--- src/rtl/k12a_mem_arbiter_if.sv ---
// Signal bundle around the K12a memory arbiter: CPU bus, host port and memory device.
// The slave modport is the arbiter's view; master is the surrounding system's view.
interface k12a_mem_arbiter_if;
    logic        cpu_mem_enable;
    logic        cpu_mem_mode;
    logic [15:0] cpu_addr;
    logic [7:0]  cpu_wdata;
    logic [7:0]  cpu_rdata;
    logic        cpu_run;
    logic        host_req;
    logic        host_write;
    logic [15:0] host_addr;
    logic [7:0]  host_wdata;
    logic        host_ack;
    logic [7:0]  host_rdata;
    logic        mem_enable;
    logic        mem_mode;
    logic [15:0] mem_addr;
    logic [7:0]  mem_wdata;
    logic [7:0]  mem_rdata;

    modport slave (
        input  cpu_mem_enable, cpu_mem_mode, cpu_addr, cpu_wdata,
        input  host_req, host_write, host_addr, host_wdata,
        input  mem_rdata,
        output cpu_rdata, cpu_run, host_ack, host_rdata,
        output mem_enable, mem_mode, mem_addr, mem_wdata
    );

    modport master (
        output cpu_mem_enable, cpu_mem_mode, cpu_addr, cpu_wdata,
        output host_req, host_write, host_addr, host_wdata,
        output mem_rdata,
        input  cpu_rdata, cpu_run, host_ack, host_rdata,
        input  mem_enable, mem_mode, mem_addr, mem_wdata
    );
endinterface

--- src/rtl/k12a_mem_arbiter.sv ---
// Shares the K12a main-memory port between the CPU (priority) and a host port.
// The host takes CPU-idle cycles, or stalls the CPU for one cycle after MAX_WAIT busy cycles.
module k12a_mem_arbiter #(
    parameter int unsigned MAX_WAIT = 4
) (
    input  logic               clock,
    input  logic               reset_n,
    k12a_mem_arbiter_if.slave  bus
);

    localparam logic       MODE_READ  = 1'b0;
    localparam logic       MODE_WRITE = 1'b1;
    localparam logic [3:0] MAX_WAIT_C = 4'(MAX_WAIT);

    typedef enum logic [1:0] {
        ST_IDLE  = 2'd0,
        ST_WAIT  = 2'd1,
        ST_STALL = 2'd2,
        ST_ACK   = 2'd3
    } state_t;

    state_t      state_r;
    state_t      state_next_s;
    logic [3:0]  wait_cnt_r;
    logic [3:0]  wait_cnt_next_s;
    logic [3:0]  wait_cnt_inc_s;
    logic [7:0]  host_rdata_r;
    logic        host_grant_s;
    logic        mem_enable_s;
    logic        mem_mode_s;
    logic [15:0] mem_addr_s;
    logic [7:0]  mem_wdata_s;

    // A STALL cycle belongs to the host regardless of what the CPU asks for.
    assign host_grant_s = bus.host_req &
                          ((((state_r == ST_IDLE) | (state_r == ST_WAIT)) & ~bus.cpu_mem_enable) |
                           (state_r == ST_STALL));

    assign wait_cnt_inc_s = wait_cnt_r + 4'd1;

    // Next-state and starvation counter logic
    always_comb begin
        state_next_s    = state_r;
        wait_cnt_next_s = wait_cnt_r;
        case (state_r)
            ST_IDLE: begin
                if (host_grant_s) begin
                    state_next_s    = ST_ACK;
                    wait_cnt_next_s = 4'd0;
                end else if (bus.host_req & bus.cpu_mem_enable) begin
                    // With a limit of one, the first lost cycle already exhausts the budget.
                    state_next_s    = (MAX_WAIT_C == 4'd1) ? ST_STALL : ST_WAIT;
                    wait_cnt_next_s = 4'd1;
                end else begin
                    state_next_s    = ST_IDLE;
                end
            end
            ST_WAIT: begin
                if (!bus.host_req) begin
                    state_next_s    = ST_IDLE;
                    wait_cnt_next_s = 4'd0;
                end else if (host_grant_s) begin
                    state_next_s    = ST_ACK;
                    wait_cnt_next_s = 4'd0;
                end else begin
                    wait_cnt_next_s = wait_cnt_inc_s;
                    state_next_s    = (wait_cnt_inc_s == MAX_WAIT_C) ? ST_STALL : ST_WAIT;
                end
            end
            ST_STALL: begin
                if (host_grant_s) begin
                    state_next_s = ST_ACK;
                end else begin
                    state_next_s = ST_IDLE;
                end
                wait_cnt_next_s = 4'd0;
            end
            ST_ACK: begin
                state_next_s    = ST_IDLE;
                wait_cnt_next_s = 4'd0;
            end
            default: begin
                state_next_s    = ST_IDLE;
                wait_cnt_next_s = 4'd0;
            end
        endcase
    end

    // Memory bus multiplexer between host and CPU
    always_comb begin
        mem_enable_s = bus.cpu_mem_enable;
        mem_mode_s   = bus.cpu_mem_mode;
        mem_addr_s   = bus.cpu_addr;
        mem_wdata_s  = bus.cpu_wdata;
        if (host_grant_s) begin
            mem_enable_s = 1'b1;
            mem_mode_s   = bus.host_write ? MODE_WRITE : MODE_READ;
            mem_addr_s   = bus.host_addr;
            mem_wdata_s  = bus.host_wdata;
        end else begin
            mem_enable_s = bus.cpu_mem_enable;
        end
    end

    // State, counter and captured host read data
    always_ff @(posedge clock) begin
        if (!reset_n) begin
            state_r      <= ST_IDLE;
            wait_cnt_r   <= 4'd0;
            host_rdata_r <= 8'h00;
        end else begin
            state_r    <= state_next_s;
            wait_cnt_r <= wait_cnt_next_s;
            if (host_grant_s) begin
                host_rdata_r <= bus.mem_rdata;
            end
        end
    end

    assign bus.mem_enable = mem_enable_s;
    assign bus.mem_mode   = mem_mode_s;
    assign bus.mem_addr   = mem_addr_s;
    assign bus.mem_wdata  = mem_wdata_s;
    assign bus.cpu_rdata  = bus.mem_rdata;
    assign bus.cpu_run    = (state_r != ST_STALL);
    assign bus.host_ack   = (state_r == ST_ACK);
    assign bus.host_rdata = host_rdata_r;

endmodule

--- src/flat_wrapper.sv ---
// flat-port wrapper written by rule: the top's interface ports become plain ports
module k12a_mem_arbiter_flat 
#(
    parameter int unsigned MAX_WAIT = 4
)
  (clock, reset_n, bus_cpu_mem_enable, bus_cpu_mem_mode, bus_cpu_addr, bus_cpu_wdata, bus_host_req, bus_host_write, bus_host_addr, bus_host_wdata, bus_mem_rdata, bus_cpu_rdata, bus_cpu_run, bus_host_ack, bus_host_rdata, bus_mem_enable, bus_mem_mode, bus_mem_addr, bus_mem_wdata);
  k12a_mem_arbiter_if bus_i ();
  input  logic clock;
  input  logic reset_n;
  input wire logic [$bits(bus_i.cpu_mem_enable)-1:0] bus_cpu_mem_enable;
  input wire logic [$bits(bus_i.cpu_mem_mode)-1:0] bus_cpu_mem_mode;
  input wire logic [$bits(bus_i.cpu_addr)-1:0] bus_cpu_addr;
  input wire logic [$bits(bus_i.cpu_wdata)-1:0] bus_cpu_wdata;
  input wire logic [$bits(bus_i.host_req)-1:0] bus_host_req;
  input wire logic [$bits(bus_i.host_write)-1:0] bus_host_write;
  input wire logic [$bits(bus_i.host_addr)-1:0] bus_host_addr;
  input wire logic [$bits(bus_i.host_wdata)-1:0] bus_host_wdata;
  input wire logic [$bits(bus_i.mem_rdata)-1:0] bus_mem_rdata;
  output wire logic [$bits(bus_i.cpu_rdata)-1:0] bus_cpu_rdata;
  output wire logic [$bits(bus_i.cpu_run)-1:0] bus_cpu_run;
  output wire logic [$bits(bus_i.host_ack)-1:0] bus_host_ack;
  output wire logic [$bits(bus_i.host_rdata)-1:0] bus_host_rdata;
  output wire logic [$bits(bus_i.mem_enable)-1:0] bus_mem_enable;
  output wire logic [$bits(bus_i.mem_mode)-1:0] bus_mem_mode;
  output wire logic [$bits(bus_i.mem_addr)-1:0] bus_mem_addr;
  output wire logic [$bits(bus_i.mem_wdata)-1:0] bus_mem_wdata;
  assign bus_i.cpu_mem_enable = bus_cpu_mem_enable;
  assign bus_i.cpu_mem_mode = bus_cpu_mem_mode;
  assign bus_i.cpu_addr = bus_cpu_addr;
  assign bus_i.cpu_wdata = bus_cpu_wdata;
  assign bus_i.host_req = bus_host_req;
  assign bus_i.host_write = bus_host_write;
  assign bus_i.host_addr = bus_host_addr;
  assign bus_i.host_wdata = bus_host_wdata;
  assign bus_i.mem_rdata = bus_mem_rdata;
  assign bus_cpu_rdata = bus_i.cpu_rdata;
  assign bus_cpu_run = bus_i.cpu_run;
  assign bus_host_ack = bus_i.host_ack;
  assign bus_host_rdata = bus_i.host_rdata;
  assign bus_mem_enable = bus_i.mem_enable;
  assign bus_mem_mode = bus_i.mem_mode;
  assign bus_mem_addr = bus_i.mem_addr;
  assign bus_mem_wdata = bus_i.mem_wdata;
  k12a_mem_arbiter #(.MAX_WAIT(MAX_WAIT)) u_core (.clock(clock), .reset_n(reset_n), .bus(bus_i));
endmodule
--- config.mk ---
export PLATFORM = asap7
export DESIGN_NAME = k12a_mem_arbiter_flat
export DESIGN_NICKNAME = d
export VERILOG_FILES = /design/src/rtl/k12a_mem_arbiter_if.sv /design/src/rtl/k12a_mem_arbiter.sv /design/src/flat_wrapper.sv
export SDC_FILE = /design/constraint.sdc
export NUM_CORES = 1
export LEC_CHECK = 0
export BUFFER_PORTS_ARGS = -buffer_cell BUFx2_ASAP7_75t_R
export CAP_MARGIN = 0
export CORE_ASPECT_RATIO = 1.75
export CORE_MARGIN = 1.5
export CORE_UTILIZATION = 40
export CORNER = WC
export CTS_BUF_LIST = BUFx4_ASAP7_75t_R BUFx8_ASAP7_75t_R
export DETAILED_ROUTE_END_ITERATION = 7
export PLACE_DENSITY = 0.84
export SLEW_MARGIN = 25
export SYNTH_ARGS = -nofsm -noshare
export SYNTH_HDL_FRONTEND = slang
export SYNTH_SLANG_ARGS = --single-unit
export TNS_END_PERCENT = 30
--- constraint.sdc ---
# times in ps, capacitances in fF
create_clock -name clock -period 770 [get_ports clock]
set_input_delay 38.5 -clock clock [delete_from_list [all_inputs] [get_ports clock]]
set_output_delay 38.5 -clock clock [all_outputs]
set_load 10 [all_outputs]
==> metrics.yaml, run 1 <==
yosys:
  synth.area.top_cells: "DFFHQNx1 25%, AND2x2 15%, AO21x1 14%, BUFx2 12%, OA211x2 9.4%"
  synth_nets: 215
  ys_warn_count: 1
  synth_area_sq_um: 16.10
  yosys_register_bits: 14
  synth_cell_type_count: 19
  seq_area_frac_synth_pct: 25.36
  yosys.area.top_type_share_pct: 25.36
  syn_inst: 153
  synth.avg_cell_area_sq_um: 0.1052
  synth_largest_area_cell: "DFFHQNx1"
sta:
  setup_viol: 0
  worstMarginPinSlew_ps: 173.6
  setup_slack_ps: 216.0
  finalSetupTns_ps: 0
  maxSlewViolCount: 0
  worst_clock_skew_ps: 2.439
  relSlewSlack_pct: 45.74
  finalHoldViolCount: 0
  rsz0062_at_grt: "false"
  post-route-period-util_pct: 71.95
  fmax_ghz: 1.805
  fin_crit_ps: 554.0
clock_tree:
  postCtsHoldBufs: 0
  clk_path_buf_depth: 2
  cts_resized: 0
  cts_num_sinks: 14
  htreeDepth: 1
  clock_latency_ps: 70
  cts_root_buffer: "BUFx4"
  clk_pin_slew_ps: 26
  cts_tree: "done"
  post-cts-setup-buffers: 0
  cts_buffers: 3
routing:
  via_count: 1583
  wirelength_um: 494
  ant_nets: 0
  post_drt_via_cell_ratio: 5.348
  drt_pass1_iterations: 2
  drc_errors: 0
  wire_per_inst_um: 1.669
  drtIter0Drc: 36
hold_path:
  whs_path_depth: 2
  worstHoldStart: "bus_host_req"
  hold_path_class: "in -> reg"
power:
  combPwrFrac_pct: 54.5
  p_int_uw: 35.94
  peakVddDrop_mv: 0.9945
  sw_frac_of_total_pct: 44.18
  clockPowerShare_pct: 16.3
  power_switching_uw: 28.68
  p_seq_share_pct: 29.2
  finalPower_uw: 64.92
  power.density_nw_per_um2: 2717
  leakagePower_nw: 297.8
floorplan:
  io-pin-count: 106
  die_area_sq_um: 88.79
  die_h_um: 11.39
  rows: 30
  die_w_um: 7.795
  fp.coreArea_sq_um: 38.49
  initial_core_util_pct: 41.82
critical_path:
  cp-start-kind: "flip-flop"
  crit_fanout: 11
  crit_path_end_kind: "output port"
  path_cells: "OAI21x1, AOI21x1, BUFx4f, BUFx6f, BUFx3, AND2x2, AO21x1, BUFx2"
  worstSetupPathType: "reg -> out"
  reg2reg_depth: 4
  crit_path_max_incr_delay_ps: 126
  critical_path.slowest_cell: "DFFHQNx1"
  r2r-start: "u_core.state_r[1]"
  cp.required_ps: 732
  worstSetupStartpoint: "u_core.state_r[1]"
  crit_arrival_ps: 516
final_layout:
  nNetsFinal: 300
  area_delta_synth_final_pct: 48.46
  final_core_util_pct: 62.08
  drive_above_1_share_pct: 68.22
  instances_no_fill: 296
  num_antenna_cells: 0
place:
  dpl.cell_count: 293
  gp_congestion: 0.4878
  portBuffers: 105
  preCtsSetupSlack_ps: 297.6
  hpwl_um: 433.6
run_status:
  status: "complete, no violations"
run:
  drv_cap: 0
grt:
  grt_max_degree: 35
  overflow: 0
  grt_pass1_vias: 1594
  grt_pass1_wl_um: 744
  grtUsageTotal_pct: 6.614
-- power by group through the flow --
stage                     Clock [mW]  Combinational [mW]  Sequential, mW
after floorplan                    0              0.0275          0.0192
after global placement             0              0.0351          0.0195
after detailed placement           0              0.0356          0.0195
after CTS                     0.0107              0.0356          0.0190
after global routing          0.0113              0.0365          0.0190
final                         0.0106              0.0354          0.0190
-- sequential cells by signal, indices dropped and copies added, names as in the netlist --
register and count:
u_core.wait_cnt_r 4, u_core.bus.host_rdata 8, u_core.state_r 2
-- critical path, delay by kind of cell (launching register included) --
family / cells / cell delay [ps]
compound gates: 3 / 111
buf+inv: 4 / 172
simple gates: 1 / 33
flops: 1 / 126
-- through the flow --
step,hold slack [ps],area (sq um)
2_1_floorplan,41.36,16.10
3_3_place_gp,81.85,23.24
3_5_place_dp,81.80,23.59
4_1_cts,4.994,23.90
5_1_grt,5.273,23.90
6_report,4.492,23.90
-- per-layer routing --
layer | track usage (%) | wire, um
M3 | 12.47 | 209
M4 | 2.754 | 76
M5 | 4.206 | 55
M6 | 0 | 0
M7 | 0 | 0
M2 | 13.03 | 153
-- final cells by class --
type | count | area [sq um]
Tap cell | 60 | 1.750
Timing Repair Buffer | 109 | 8.077
Fill cell | 228 | 14.59
Multi-Input combinational cell | 96 | 9.069
Sequential cell | 14 | 4.082
Inverter | 14 | 0.6124
Clock buffer | 3 | 0.3062
-- cells in the mapped netlist --
library cell   n
AND2x2        27
AND3x1         3
AND4x1         2
AND5x1         2
AO21x1        26
AO21x2         1
AO32x1         1
AOI21x1        1
BUFx2         26
BUFx6f         3
DFFHQNx1      14
INVx1         14
NAND2x1        4
NOR2x1         3
OA211x2       13
OA21x2         1
OAI21x1        4
OR2x2          7
OR3x1          1
-- cell usage in the layout, fill, tap and decap left out --
master    instances
NAND2x1           4
AO21x2            1
OA21x2            1
DFFHQNx1         14
OAI21x1           4
AOI21x1           1
BUFx4             3
AND5x1            2
OA211x2          13
BUFx3             1
AND3x1            3
AO32x1            1
AND4x1            2
BUFx4f            1
INVx1            14
NOR2x1            3
BUFx2           106
OR3x1             1
AO21x1           26
BUFx6f            1
AND2x2           27
OR2x2             7
-- cell families after synthesis --
| logic type | share of synthesized area (%) |
|---|---|
| buffers and inverters | 18.30 |
| AND/OR/NAND/NOR | 27.17 |
| flip-flops | 25.36 |
| AO/OA/AOI/OAI | 29.17 |
-- worst paths after layout --
kind | endpoint | slack (ps)
setup reg to reg | u_core.bus.host_rdata[0] | 368
hold reg to reg | u_core.bus.host_rdata[5] | 114
setup / recovery | bus_mem_addr[8] | 216
hold / removal | u_core.state_r[0] | 4
No activity file was read; power rests on OpenSTA's default activity.
==> inputs of run 2 (changes only) <==
--- a/config.mk
+++ b/config.mk
@@ -9,11 +9,11 @@
 export CAP_MARGIN = 0
 export CORE_ASPECT_RATIO = 1.75
 export CORE_MARGIN = 1.5
-export CORE_UTILIZATION = 40
+export CORE_UTILIZATION = 38
 export CORNER = WC
 export CTS_BUF_LIST = BUFx4_ASAP7_75t_R BUFx8_ASAP7_75t_R
 export DETAILED_ROUTE_END_ITERATION = 7
-export PLACE_DENSITY = 0.84
+export PLACE_DENSITY = 0.83
 export SLEW_MARGIN = 25
 export SYNTH_ARGS = -nofsm -noshare
 export SYNTH_HDL_FRONTEND = slang
==> constraint.sdc (replaced) <==
# times in ps, capacitances in fF
create_clock -name clock -period 480 [get_ports clock]
set_input_delay 24 -clock clock [delete_from_list [all_inputs] [get_ports clock]]
set_output_delay 24 -clock clock [all_outputs]
set_load 10 [all_outputs]
==> metrics.yaml, run 2 (synthesis results as in run 1) <==
critical_path:
  crit_arrival_ps: 431
  worstSetupPathType: "reg -> out"
  cp.required_ps: 456
  crit_fanout: 28
  crit_path_end_kind: "output port"
  cp-start-kind: "flip-flop"
clock_tree:
  htreeDepth: 1
  clock_latency_ps: 70
  clk_path_buf_depth: 2
  clk_pin_slew_ps: 28
  cts_tree: "done"
  cts_buffers: 3
  cts_root_buffer: "BUFx4"
  cts_num_sinks: 14
routing:
  ant_nets: 0
  post_drt_via_cell_ratio: 5.505
  m2_length_um: 156
  via_count: 1657
  m3_length_um: 221
  wl_m4_um: 63
  drtIter0Drc: 13
  routed.top_layer: "M5"
  wire_per_inst_um: 1.724
  drc_errors: 0
  drt_pass1_iterations: 2
  wirelength_um: 519
floorplan:
  die_area_sq_um: 91.92
  fp.coreArea_sq_um: 40.68
  io-pin-count: 106
  initial_core_util_pct: 39.57
  die_h_um: 11.61
  rows: 31
  die_w_um: 7.919
hold_path:
  hold_path_class: "in -> reg"
sta:
  relSlewSlack_pct: 44.40
  fmax_ghz: 2.198
  setup_viol: 0
  setup_slack_ps: 25.01
  whs_ps: 3.576
  maxSlewViolCount: 0
  post-route-period-util_pct: 94.79
  worstMarginPinSlew_ps: 177.9
  fin_crit_ps: 455.0
  finalHoldViolCount: 0
  worst_clock_skew_ps: 3.210
  rsz0062_at_grt: "false"
  finalSetupTns_ps: 0
power:
  peakVddDrop_mv: 2.011
  leakagePower_nw: 300.6
  power.density_nw_per_um2: 4544
final_layout:
  final_common_cell: "BUFx2"
  instances_no_fill: 301
  area_delta_synth_final_pct: 50.55
  largest_reg_flops: 8
  num_antenna_cells: 0
  nNetsFinal: 302
  drive_above_1_share_pct: 68.20
  mostFrequentLayoutCells: "109 x BUFx2, 27 x AND2x2, 27 x AO21x1"
run_status:
  status: "complete, no violations"
place:
  dpl.cell_count: 293
  hpwl_um: 436.3
  preCtsSetupSlack_ps: 74.71
  gp_congestion: 0.5118
  portBuffers: 105
grt:
  overflow: 0
  grt_pass1_wl_um: 763
  grt_pass1_vias: 1578
  grt_max_degree: 29
  grtUsageTotal_pct: 6.630
run:
  drv_cap: 0
-- run 2: changes by cell type in the layout (fill, tap and decap cells not counted), sizes merged --
cell,delta
BUF,+2
AO21,+1
-- run 2: critical path, cell delays in order, from the launching register on --
cell,delay (ps)
DFFHQNx1,89
OAI21x1,45
AOI21x1,44
BUFx6f,50
AND2x2,39
AO21x1,32
BUFx2,55
-- run 2: worst paths after layout --
| path | endpoint | depth (start not counted) | slack, ps | startpoint |
|---|---|---|---|---|
| worst max-delay path | bus_mem_wdata[5] | 6 | 25 | u_core.state_r[1] |
| worst min-delay path | u_core.state_r[0] | 2 | 4 | reset_n |
| worst max register to register | u_core.bus.host_rdata[7] | 4 | 120 | u_core.state_r[1] |
| worst min register to register | u_core.bus.host_rdata[5] | 2 | 114 | u_core.bus.host_rdata[5] |
-- run 2: final cells by class --
class / count / area (sq um)
Timing Repair Buffer: 110 / 8.092
Sequential cell: 14 / 4.082
Tap cell: 62 / 1.808
Inverter: 14 / 0.6124
Fill cell: 235 / 16.45
Clock buffer: 4 / 0.4811
Multi-Input combinational cell: 97 / 9.156
-- run 2: metal layers --
layer | up-vias | global-route usage, %
M3 | 134 | 12.94
M4 | 77 | 2.646
M5 | 0 | 4.881
M2 | 781 | 11.98
M6 | 0 | 0
M1 | 665 | -
M7 | - | 0
-- run 2: timing repair --
action	4_1_cts	5_1_grt
hold endpoints to repair	1	0
setup buffers	2	0
hold buffers	1	0
resized for setup	0	0
endpoints found under the setup margin	25	0
-- run 2: where the power goes --
part	switching [mW]	total, mW	internal [mW]
combinational	0.0372	0.0571	0.0196
clock	0.00879	0.0230	0.0142
sequential	0.000819	0.0300	0.0291
-- run 2: stage by stage --
stage                     power, mW  util [%]  cell area [sq um]
after detailed placement    0.08777     57.63              23.44
after global routing         0.1130     59.57              24.23
after floorplan             0.07478         -              16.10
final                        0.1101     59.57              24.23
after CTS                    0.1107     59.57              24.23
after global placement      0.08759     57.63              23.44
